$ cat src/rtl/ace_read_snoop_ctrl.sv
// ACE read front-end: snoops the peer cache on every supported read, falls back to
// memory when no snoop data is returned, and writes back dirty data a non-owning read leaves.
module ace_read_snoop_ctrl #(
    parameter int WIDTH_A = 32,
    parameter int WIDTH_D = 32
) (
    input  logic               clk,
    input  logic               rst_n,
    input  logic               AR_VALID,
    output logic               AR_READY,
    input  logic [WIDTH_A-1:0] AR_ADDR,
    input  logic               AR_ID,
    input  logic [3:0]         AR_SNOOP,
    output logic               R_VALID,
    input  logic               R_READY,
    output logic [WIDTH_D-1:0] RDATA,
    output logic               R_ID,
    output logic [3:0]         RRESP,
    output logic               R_LAST,
    output logic               AC_VALID,
    input  logic               AC_READY,
    output logic [WIDTH_A-1:0] AC_ADDR,
    output logic [3:0]         AC_SNOOP,
    input  logic               CR_VALID,
    output logic               CR_READY,
    input  logic [4:0]         CR_RESP,
    input  logic               CD_VALID,
    output logic               CD_READY,
    input  logic [WIDTH_D-1:0] CD_DATA,
    output logic               mem_rd_en,
    output logic               mem_wr_en,
    output logic [WIDTH_A-1:0] mem_addr,
    output logic [WIDTH_D-1:0] mem_wdata,
    input  logic               mem_rvalid,
    input  logic [WIDTH_D-1:0] mem_rdata
);

    typedef enum logic [2:0] {
        IDLE, SNP_ADDR, SNP_RESP, SNP_DATA, MEM_RD, MEM_WB, RESP
    } state_t;

    localparam logic [3:0] READ_ONCE        = 4'b0000;
    localparam logic [3:0] READ_SHARED      = 4'b0001;
    localparam logic [3:0] READ_CLEAN       = 4'b0010;
    localparam logic [3:0] READ_NOT_SH_DIRT = 4'b0011;
    localparam logic [3:0] READ_UNIQUE      = 4'b0111;
    localparam logic [3:0] MAKE_UNIQUE      = 4'b1100;
    localparam logic [3:0] AC_MAKE_UNIQUE   = 4'b1101;

    state_t               state, next_state;
    logic [WIDTH_A-1:0]   addr_q;
    logic [WIDTH_D-1:0]   data_q;
    logic                 id_q;
    logic [3:0]           snoop_q;
    logic                 shared_q, dirty_q, err_q;
    logic                 from_snoop_q, unsup_q;
    logic                 ar_supported;
    logic                 is_make_unique;
    logic                 shared_type, dirty_type;
    logic [3:0]           rresp;
    logic                 was_unique_unused;

    // WasUnique carries no meaning for the read response
    assign was_unique_unused = CR_RESP[4];

    assign ar_supported = AR_SNOOP inside {READ_ONCE, READ_SHARED, READ_CLEAN,
                                           READ_NOT_SH_DIRT, READ_UNIQUE, MAKE_UNIQUE};
    assign is_make_unique = (snoop_q == MAKE_UNIQUE);
    assign shared_type = snoop_q inside {READ_SHARED, READ_CLEAN, READ_NOT_SH_DIRT};
    assign dirty_type  = snoop_q inside {READ_SHARED, READ_NOT_SH_DIRT, READ_UNIQUE};
    assign rresp = {shared_q & shared_type,
                    dirty_q & dirty_type & from_snoop_q,
                    unsup_q | err_q,
                    1'b0};

    always_ff @(posedge clk or negedge rst_n) begin
        if (!rst_n) state <= IDLE;
        else        state <= next_state;
    end

    always_comb begin
        next_state = state;
        AR_READY   = 1'b0;
        AC_VALID   = 1'b0;
        AC_ADDR    = '0;
        AC_SNOOP   = '0;
        CR_READY   = 1'b0;
        CD_READY   = 1'b0;
        mem_rd_en  = 1'b0;
        mem_wr_en  = 1'b0;
        mem_addr   = '0;
        mem_wdata  = '0;
        R_VALID    = 1'b0;
        R_LAST     = 1'b0;
        RDATA      = '0;
        R_ID       = 1'b0;
        RRESP      = '0;
        case (state)
            IDLE: begin
                AR_READY = 1'b1;
                if (AR_VALID) next_state = ar_supported ? SNP_ADDR : RESP;
            end
            SNP_ADDR: begin
                AC_VALID = 1'b1;
                AC_ADDR  = addr_q;
                AC_SNOOP = is_make_unique ? AC_MAKE_UNIQUE : snoop_q;
                if (AC_READY) next_state = SNP_RESP;
            end
            SNP_RESP: begin
                CR_READY = 1'b1;
                if (CR_VALID) begin
                    if (CR_RESP[0])          next_state = SNP_DATA;
                    else if (is_make_unique) next_state = RESP;
                    else                     next_state = MEM_RD;
                end
            end
            SNP_DATA: begin
                CD_READY = 1'b1;
                // a non-owning read must not leave the only dirty copy behind
                if (CD_VALID) begin
                    if (dirty_q && (snoop_q == READ_ONCE || snoop_q == READ_CLEAN))
                        next_state = MEM_WB;
                    else
                        next_state = RESP;
                end
            end
            MEM_RD: begin
                mem_rd_en = 1'b1;
                mem_addr  = addr_q;
                if (mem_rvalid) next_state = RESP;
            end
            MEM_WB: begin
                mem_wr_en  = 1'b1;
                mem_addr   = addr_q;
                mem_wdata  = data_q;
                next_state = RESP;
            end
            RESP: begin
                R_VALID = 1'b1;
                R_LAST  = 1'b1;
                RDATA   = data_q;
                R_ID    = id_q;
                RRESP   = rresp;
                if (R_READY) next_state = IDLE;
            end
            default: next_state = IDLE;
        endcase
    end

    // Per-transaction context; cleared at acceptance so unused fields read as zero
    always_ff @(posedge clk or negedge rst_n) begin
        if (!rst_n) begin
            addr_q       <= '0;
            data_q       <= '0;
            id_q         <= 1'b0;
            snoop_q      <= '0;
            shared_q     <= 1'b0;
            dirty_q      <= 1'b0;
            err_q        <= 1'b0;
            from_snoop_q <= 1'b0;
            unsup_q      <= 1'b0;
        end else begin
            case (state)
                IDLE: if (AR_VALID) begin
                    addr_q       <= AR_ADDR;
                    id_q         <= AR_ID;
                    snoop_q      <= AR_SNOOP;
                    unsup_q      <= ~ar_supported;
                    data_q       <= '0;
                    shared_q     <= 1'b0;
                    dirty_q      <= 1'b0;
                    err_q        <= 1'b0;
                    from_snoop_q <= 1'b0;
                end
                SNP_RESP: if (CR_VALID) begin
                    shared_q <= CR_RESP[3];
                    dirty_q  <= CR_RESP[2];
                    err_q    <= CR_RESP[1];
                end
                SNP_DATA: if (CD_VALID && !is_make_unique) begin
                    data_q       <= CD_DATA;
                    from_snoop_q <= 1'b1;
                end
                MEM_RD: if (mem_rvalid) data_q <= mem_rdata;
                default: ;
            endcase
        end
    end

endmodule

$ cat config.mk
export PLATFORM = asap7
export DESIGN_NAME = ace_read_snoop_ctrl
export DESIGN_NICKNAME = d
export VERILOG_FILES = /design/src/rtl/ace_read_snoop_ctrl.sv
export SDC_FILE = /design/constraint.sdc
export NUM_CORES = 1
export LEC_CHECK = 0
export BUFFER_PORTS_ARGS = -buffer_cell BUFx2_ASAP7_75t_R
export CORE_MARGIN = 1.2
export CORE_UTILIZATION = 53
export CORNER = BC
export CTS_BUF_LIST = BUFx4_ASAP7_75t_R BUFx8_ASAP7_75t_R
export CTS_CLUSTER_SIZE = 10
export DETAILED_ROUTE_END_ITERATION = 8
export MAX_ROUTING_LAYER = M5
export PLACE_DENSITY = 0.95
export SETUP_SLACK_MARGIN = 2.0
export SYNTH_ARGS = -nofsm -noshare
export SYNTH_HDL_FRONTEND = slang
export SYNTH_SLANG_ARGS = --single-unit
$ cat constraint.sdc
# times in ps, capacitances in fF
create_clock -name clk -period 505 [get_ports clk]
set_clock_uncertainty 20 [all_clocks]
set_input_delay 75.75 -clock clk [delete_from_list [all_inputs] [get_ports clk]]
set_output_delay 75.75 -clock clk [all_outputs]
set_load 1 [all_outputs]
==> results of run 1 <==
-- area by class of cell --
type / instances / area share
clock buffer: 12 / 0.01428
clock inverter: 4 / 0.003049
timing repair buffer: 263 / 0.2122
tie: 78 / 0.03755
inverter: 15 / 0.007222
tap: 82 / 0.02632
multi-input combinational: 364 / 0.3781
sequential: 77 / 0.3213
-- stage by stage --
stage	setup slack (ps)	instances	total power [mW]	hold WS (ps)	instance area [sq um]
CTS	101.5	895	1.289	19.13	90.85
global placement	157.3	879	1.133	21.93	89.27
detailed placement	152.7	879	1.149	23.09	89.27
global route	89.82	895	1.333	17.43	90.85
finish	97.14	895	1.293	20.15	90.85
floorplan	247.1	580	1.060	20.40	72.56
-- power groups by stage --
stage | Sequential (mW) | Combinational [mW] | Clock, mW
2_1_floorplan | 0.488 | 0.572 | 0
3_3_place_gp | 0.515 | 0.618 | 0
3_5_place_dp | 0.518 | 0.631 | 0
4_1_cts | 0.513 | 0.633 | 0.143
5_1_grt | 0.521 | 0.662 | 0.150
6_report | 0.514 | 0.638 | 0.142
-- worst max-delay path by stage --
stage             start           end  slack (ps)
3_5_place_dp   state[1]  mem_wdata[2]         153
6_report       state[1]  mem_wdata[2]          97
3_3_place_gp   state[1]  mem_wdata[8]         157
5_1_grt        state[1]  mem_wdata[2]          90
2_1_floorplan  state[2]   AC_SNOOP[0]         247
4_1_cts        state[1]  mem_wdata[2]         101
-- registers in the layout (all words and copies together), names as in the netlist --
name and count:
data_q 32, state 3, shared_q 1, addr_q 32, from_snoop_q 1, snoop_q 4
err_q 1, unsup_q 1, id_q 1, dirty_q 1
-- worst max-delay path: cells and delay by family, from the launching register on --
| kind | cells | cell delay [ps] |
|---|---|---|
| and+or+nand+nor | 2 | 82 |
| DFF | 1 | 72 |
| buffers and inverters | 3 | 102 |
-- cell families after synthesis --
logic type             Yosys count  synth area share
buffers and inverters           61           0.08128
other                            2          0.001263
DFF                             77            0.4216
and+or+nand+nor                235            0.3034
AOI/OAI and AO/OA              129            0.1925
-- metal layers --
layer,vias to the layer above,GRT usage,part of all wire
M2,3019,0.2166,0.31
M6,0,-,0
M7,-,-,0
M3,538,0.2267,0.49
M5,0,0.07288,0.11
M1,2217,-,-
M4,182,0.02463,0.090
-- synth_stat cells --
library cell    n  area, sq um
BUFx2          27        1.968
OA21x2          5       0.5103
DFFASRHQNx1    77        29.19
NAND2x2         1       0.1458
AOI211x1        1       0.1750
AND2x4          1       0.1458
AND3x1          8       0.6998
OR2x2           2       0.1750
NAND3x1         1       0.1604
AND3x4          1       0.2041
OA222x2         1       0.1750
OR3x1           2       0.1750
TIEHIx1         1      0.04374
AO22x1          1       0.1312
NAND2x1         4       0.3499
AOI22x1         1       0.1458
BUFx6f         11        1.604
BUFx12f         4        1.050
AO32x1         34        3.966
AOI21x1         5       0.5832
BUFx3           4       0.3499
AND5x1          3       0.3499
NOR2x1        204        17.85
OR4x1           2       0.2041
AO21x1         46        4.024
AND4x1          2       0.2041
OA211x2         3       0.3499
INVx1          15       0.6561
AND2x2          4       0.3499
AO21x2         32        3.266
TIELOx1         1      0.04374
==> out/results.txt, run 1 <==
WL final: 1791 microns
Rel. slew slack: 0.3788
RSZ-0062 raised after global routing: no
Net switching power: 0.5576 mW
Placer Congestion: 0.5976
Hold Path Cell Cnt: 2
Filler Cell Count: 592
Post-CTS Setup Inserts: 0
HP Class: in2reg
CP arrival: 312 ps
CTS Buf Count: 9
Total GRT Usage: 0.1436
DIE HEIGHT: 13.83 microns
Root buf cell: BUFx4
Syn. warnings: 1
CP cell instances: INVx1 > OR3x1 > BUFx3 > NOR2x1 > BUFx2
Post-route ant nets: 0
Most frequent cells in the layout: 256 x BUFx2, 204 x NOR2x1, 77 x DFFASRHQNx1, 77 x TIEHIx1, 46 x AO21x1
Finished Core Util: 0.7237
Crit. End Element: primary output
Worst vdd ir: 5.234 mV
Core Area: 125.5 sq um
Max Cap Viol: 0
Critical setup path kind: reg2out
Post-Syn Area: 69.24 sq um
Max Slew Vio Count: 0
Max Buffers Root-to-Sink: 2
Most common cell after layout, fill and taps aside: BUFx2
Hold_buf cts: 0
Distinct cells, synth: 31
Setup tns final: 0 ps
Vias after detailed routing: 5,956
Register area: 29.19 sq um
Pin count of the biggest net entering global routing: 74
CP startpoint kind: flop
Fin crit share: 0.8076
I/O pin cnt: 259
DP Wirelength: 1441 microns
HP Start: AR_ADDR[5]
Area of the multi-input gates: 34.35 sq um
Number of global-route vias before repair: 5,638
Drt first pass iters: 4
N_diodes: 0
Reg power frac: 0.397
Slew @ Worst Pin: 198.8 ps
Worst r2r dst: data_q[18]
Clk Latency, worst-skew pair: 46 ps
Residual DRC count: 0
Row cnt: 41
Sequential-to-total area share from yosys stat: 0.4216
Avg Inst Size Synth: 0.1374 sq um
Grt ovf: 0
Hold path endpoint: addr_q[5]
Synth Instances: 504
Clock power share: 0.110
Internal power: 0.7357 mW
Drt first-iter violations: 192
Setup violators final: 0
Avg WL per Cell: 2.001 microns
DRT M2 WL: 557 microns
Port buffer count: 256
First-pass GRT wire length: 2760 microns
Die area: 191.2 sq um
Seq cells post-synth: 77
Area grow syn2layout: 31.21%
PostCTS Resize Cnt: 0
Crit-path max FO: 15
Nets@finish: 922
WL M4: 162 microns
Required @ worst endpoint: 409 ps
Pleak: 43.03 nW
Hold Vio Cnt, Final: 0
Reg2reg start: state[0]
M3 wire len: 876 microns
Slack of the worst reg-to-reg path: 139 ps
Max Fclk: 2.452 GHz
Routed vias/inst: 6.655
Combinational share of power: 0.493
Clock transition at the registers of the reported paths: 18 ps
Clock Sinks: 77
Share of layout cells above drive strength 1: 0.4059
R2r worst-path depth: 6
Initial core utilization: 0.5516
Tmin final: 407.9 ps
Crit-path max cell delay: 72 ps
Die width: 13.83 microns
Pwr dens: 14,240 mW/mm^2
Critical-path top delay cell: DFFASRHQNx1
Outcome: finished clean
Sw frac: 0.4311
CTS tree: built
H-tree levels: 3
Power figures use the tool's default switching activity.
==> run 2: changes to the inputs <==
--- a/config.mk
+++ b/config.mk
@@ -7,7 +7,7 @@
 export LEC_CHECK = 0
 export BUFFER_PORTS_ARGS = -buffer_cell BUFx2_ASAP7_75t_R
 export CORE_MARGIN = 1.2
-export CORE_UTILIZATION = 53
+export CORE_UTILIZATION = 50
 export CORNER = BC
 export CTS_BUF_LIST = BUFx4_ASAP7_75t_R BUFx8_ASAP7_75t_R
 export CTS_CLUSTER_SIZE = 10
==> constraint.sdc (replaced) <==
# times in ps, capacitances in fF
create_clock -name clk -period 410 [get_ports clk]
set_clock_uncertainty 20 [all_clocks]
set_input_delay 61.5 -clock clk [delete_from_list [all_inputs] [get_ports clk]]
set_output_delay 61.5 -clock clk [all_outputs]
set_load 1 [all_outputs]
==> run 2 against run 1 <==
Via count down 0.22%. Register-to-register slack worse by 59 ps. Utilization fell by 5.2 points. Total power is 24% higher. Die area rose by 4.9%. Combinational power is 26% higher. Sequential share of layout area shrank 0.16 points. Sequential power rose by 21%. First-iteration DRC count shrank 13%. Cell area grew 0.51%. Worst setup slack got worse by 78 ps. Largest cell class unchanged.
==> out/results.txt, run 2 (synthesis gave the netlist of run 1 again) <==
Nets@finish: 926
Max Fclk: 2.558 GHz
Initial core utilization: 0.5089
WHS: 4.978 ps
Crit-path max FO: 40
Pwr dens: 17,540 mW/mm^2
Max Buffers Root-to-Sink: 2
Clock power share: 0.109
CP startpoint kind: flop
Share of layout cells above drive strength 1: 0.4081
Number of global-route vias before repair: 5,780
Avg WL per Cell: 2.020 microns
DRT M2 WL: 570 microns
Filler Cell Count: 732
Routed vias/inst: 6.589
Clock transition at the registers of the reported paths: 18 ps
RSZ-0062 raised after global routing: no
H-tree levels: 3
Max Slew Vio Count: 0
PostCTS Resize Cnt: 0
Sw frac: 0.4288
Root buf cell: BUFx4
Clk Latency, worst-skew pair: 47 ps
M3 wire len: 848 microns
Setup violators final: 0
Internal power: 0.9149 mW
Die width: 14.17 microns
Post-CTS Setup Inserts: 0
Slew @ Worst Pin: 250.3 ps
Pre-CTS setup slack: 97.18 ps
Die area: 200.7 sq um
Critical setup path kind: reg2out
Drt first pass iters: 6
Port buffer count: 256
Tmin final: 390.9 ps
CTS Buf Count: 9
Net switching power: 0.6868 mW
Grt ovf: 0
Total GRT Usage: 0.1418
Worst vdd ir: 5.912 mV
Clock Sinks: 77
Reg power frac: 0.389
Placer Congestion: 0.6396
Register area: 29.19 sq um
Hold Vio Cnt, Final: 0
Core Area: 136.0 sq um
Rel. slew slack: 0.2180
Most frequent cells in the layout: 256 x BUFx2, 204 x NOR2x1, 77 x DFFASRHQNx1, 77 x TIEHIx1, 46 x AO21x1
Most common cell after layout, fill and taps aside: BUFx2
Area grow syn2layout: 31.88%
Crit. End Element: primary output
CP arrival: 309 ps
Max Cap Viol: 0
HP Class: in2reg
Outcome: finished clean
WL M4: 180 microns
Required @ worst endpoint: 329 ps
CTS tree: built
Drt first-iter violations: 167
Slack of the worst reg-to-reg path: 81 ps
DIE HEIGHT: 14.17 microns
Row cnt: 43
Setup tns final: 0 ps
Pleak: 43.42 nW
Hold_buf cts: 0
WL final: 1822 microns
Fin crit share: 0.9533
Residual DRC count: 0
Combinational share of power: 0.502
First-pass GRT wire length: 2785 microns
Worst setup margin: 19.14 ps
Vias after detailed routing: 5,943
Largest regs: addr_q (32), data_q (32), snoop_q (4)
N_diodes: 0
DP Wirelength: 1439 microns
Post-route ant nets: 0
Pin count of the biggest net entering global routing: 74
I/O pin cnt: 259
Area of the multi-input gates: 34.35 sq um
==> run 2: cell count changes in the layout (fill, tap and decap cells not counted), sizes merged <==
| cell | previous run | this run |
|---|---|---|
| INV | 19 | 17 |
| BUF | 275 | 280 |
==> run 2: worst max-delay path, stage by stage (launching register included) <==
cell	delay, ps
DFFASRHQNx1	66
BUFx3	40
OR3x1	34
BUFx3	34
NOR2x1	18
BUFx2	18
==> run 2: layout make-up <==
| type | count | share of cell area |
|---|---|---|
| sequential | 77 | 0.3197 |
| tie | 78 | 0.03736 |
| tap | 86 | 0.02746 |
| clock buffer | 13 | 0.01533 |
| clock inverter | 2 | 0.001277 |
| timing repair buffer | 267 | 0.2156 |
| inverter | 15 | 0.007185 |
| multi-input combinational | 364 | 0.3762 |
==> run 2: worst paths after layout <==
| check | from | end | depth (start not counted) |
|---|---|---|---|
| max in group asynchronous | rst_n | data_q[26] | 2 |
| min in group asynchronous | rst_n | data_q[31] | 1 |
| hold / removal | AR_ADDR[10] | addr_q[10] | 2 |
| setup / recovery | state[0] | AC_ADDR[19] | 5 |
| setup reg to reg | state[0] | id_q | 5 |
| hold reg to reg | err_q | err_q | 1 |
==> run 2: routing by layer <==
metal / vias up / part of all wire / GRT usage
M1: 2224 / - / -
M2: 3010 / 0.31 / 0.2220
M3: 499 / 0.47 / 0.2101
M4: 210 / 0.099 / 0.03009
M5: 0 / 0.12 / 0.07512
M6: 0 / 0 / -
M7: - / 0 / -
==> run 2: power groups by stage <==
| stage | logic [mW] | clock network, mW | registers (mW) |
|---|---|---|---|
| 6_report | 0.804 | 0.174 | 0.623 |
| 5_1_grt | 0.841 | 0.184 | 0.634 |
| 4_1_cts | 0.804 | 0.176 | 0.623 |
| 3_5_place_dp | 0.802 | 0 | 0.629 |
| 3_3_place_gp | 0.790 | 0 | 0.627 |
| 2_1_floorplan | 0.705 | 0 | 0.601 |
==> run 2: stage by stage <==
step                      utilization  cells  instance area (sq um)  power, mW
after floorplan                     -    580                  72.56      1.305
after global routing           0.6712    902                  91.31      1.658
after detailed placement       0.6601    887                  89.80      1.431
after CTS                      0.6712    902                  91.31      1.603
after global placement         0.6601    887                  89.80      1.417
final                          0.6712    902                  91.31      1.602
==> run 3: changes to the inputs <==
--- a/config.mk
+++ b/config.mk
@@ -10,10 +10,12 @@
 export CORE_UTILIZATION = 50
 export CORNER = BC
 export CTS_BUF_LIST = BUFx4_ASAP7_75t_R BUFx8_ASAP7_75t_R
+export CTS_CLUSTER_DIAMETER = 50
 export CTS_CLUSTER_SIZE = 10
 export DETAILED_ROUTE_END_ITERATION = 8
 export MAX_ROUTING_LAYER = M5
 export PLACE_DENSITY = 0.95
+export REMOVE_ABC_BUFFERS = 1
 export SETUP_SLACK_MARGIN = 2.0
 export SYNTH_ARGS = -nofsm -noshare
 export SYNTH_HDL_FRONTEND = slang
==> run 3 against run 2 <==
Global-route usage fell by 0.16 points. Critical path type unchanged. Count of clock-buffer cells in the layout fell by 2. Critical endpoint is now AC_ADDR[21]. Final cell count fell by 0.11%. Fmax rose by 4.6%. Critical path depth did not move. Die area did not move.
==> out/results.txt, run 3 (synthesis gave the netlist of run 1 again) <==
Outcome: finished clean
Rel. slew slack: 0.4432
Area grow syn2layout: 31.97%
Number of global-route vias before repair: 5,639
Worst path bufs/invs: 3
Required @ worst endpoint: 329 ps
RSZ-0062 raised after global routing: no
WL M4: 291 microns
CP arrival: 292 ps
Max Cap Viol: 0
Most common cell after layout, fill and taps aside: BUFx2
Root buf cell: BUFx4
Row cnt: 43
Max Buffers Root-to-Sink: 2
Pwr dens: 17,440 mW/mm^2
CTS Buf Count: 9
Worst vdd ir: 5.530 mV
Hold Vio Cnt, Final: 0
Die area: 200.7 sq um
Setup tns final: 0 ps
Placed cell area: 89.94 sq um
Clock transition at the registers of the reported paths: 18 ps
Slew @ Worst Pin: 178.2 ps
Crit-path max cell delay: 72 ps
Clk Latency, worst-skew pair: 47 ps
Crit-path max FO: 33
Pleak: 43.61 nW
Largest regs: addr_q (32), data_q (32), snoop_q (4)
First-pass GRT wire length: 2765 microns
Critical setup path kind: reg2out
Pre-CTS setup slack: 81.05 ps
DIE HEIGHT: 14.17 microns
Critical-path top delay cell: DFFASRHQNx1
H-tree levels: 3
N_diodes: 0
Total GRT Usage: 0.1402
HP Class: in2reg
Fin crit share: 0.9118
Setup violators final: 0
WL final: 1810 microns
Die width: 14.17 microns
Max Fclk: 2.675 GHz
Core Area: 136.0 sq um
Hold_buf cts: 0
Finished Core Util: 0.6716
Placer Congestion: 0.6383
Crit. End Element: primary output
Post-route cell area: 91.37 sq um
Port buffer count: 256
Nets@finish: 925
Avg WL per Cell: 2.009 microns
I/O pin cnt: 259
Drt first pass iters: 4
Grt ovf: 0
Initial core utilization: 0.5089
Top Family by Delay on Critical Path: buffers and inverters
Max Slew Vio Count: 0
Post-CTS Setup Inserts: 0
M3 wire len: 746 microns
Overall Power: 1.594 mW
Vias after detailed routing: 5,877
CP cell instances: INVx1 > OR3x1 > BUFx6f > NOR2x1 > BUFx2
Share of layout cells above drive strength 1: 0.4074
CTS tree: built
PostCTS Resize Cnt: 0
Worst setup margin: 36.18 ps
DP Wirelength: 1422 microns
Drt first-iter violations: 206
Tmin final: 373.8 ps
Pin count of the biggest net entering global routing: 74
Most frequent cells in the layout: 256 x BUFx2, 204 x NOR2x1, 77 x DFFASRHQNx1, 77 x TIEHIx1, 46 x AO21x1
Routed vias/inst: 6.523
Residual DRC count: 0
Post-route ant nets: 0
CP startpoint kind: flop
Clock Sinks: 77
DRT M2 WL: 675 microns
==> run 3: changes by cell type in the layout (fill, tap and decap cells not counted), sizes merged <==
cell  previous run  this run
INV             17        19
BUF            280       277
==> run 3: path summary, 6_finish.rpt <==
path | startpoint | end | slack (ps) | cells after the start
max | state[1] | AC_ADDR[21] | 36 | 5
min | AR_ADDR[3] | addr_q[3] | 6 | 2
max reg2reg | state[1] | data_q[5] | 75 | 6
min reg2reg | err_q | err_q | 22 | 1
max in group asynchronous | rst_n | state[1] | 267 | 2
min in group asynchronous | rst_n | data_q[13] | 13 | 1
==> run 3: cell type report <==
cell class	instances	area, sq um
Tie cell	78	3.412
Timing Repair Buffer	266	19.83
Clock inverter	4	0.3062
Sequential cell	77	29.19
Inverter	15	0.6561
Multi-Input combinational cell	364	34.35
Clock buffer	11	1.123
Tap cell	86	2.508
Fill cell	700	44.67
==> run 3: report_power, final <==
part	total, mW	switching, mW	internal (mW)
Combinational	0.798	0.407	0.390
Sequential	0.631	0.185	0.446
Clock	0.165	0.0959	0.0692
Total	1.59	0.688	0.906
==> run 3: routing by layer <==
metal	share of wire	vias up	GRT usage
M3	0.41	505	0.1869
M4	0.16	95	0.06118
M2	0.37	3055	0.2474
M5	0.054	0	0.03819
M6	0	0	-
M1	-	2222	-
M7	0	-	-
==> run 3: through the flow <==
step | hold WS, ps | instances
finish | 5.841 | 901
global route | 2.392 | 901
CTS | 4.578 | 901
detailed placement | 22.11 | 886
global placement | 21.67 | 886
floorplan | 20.40 | 534
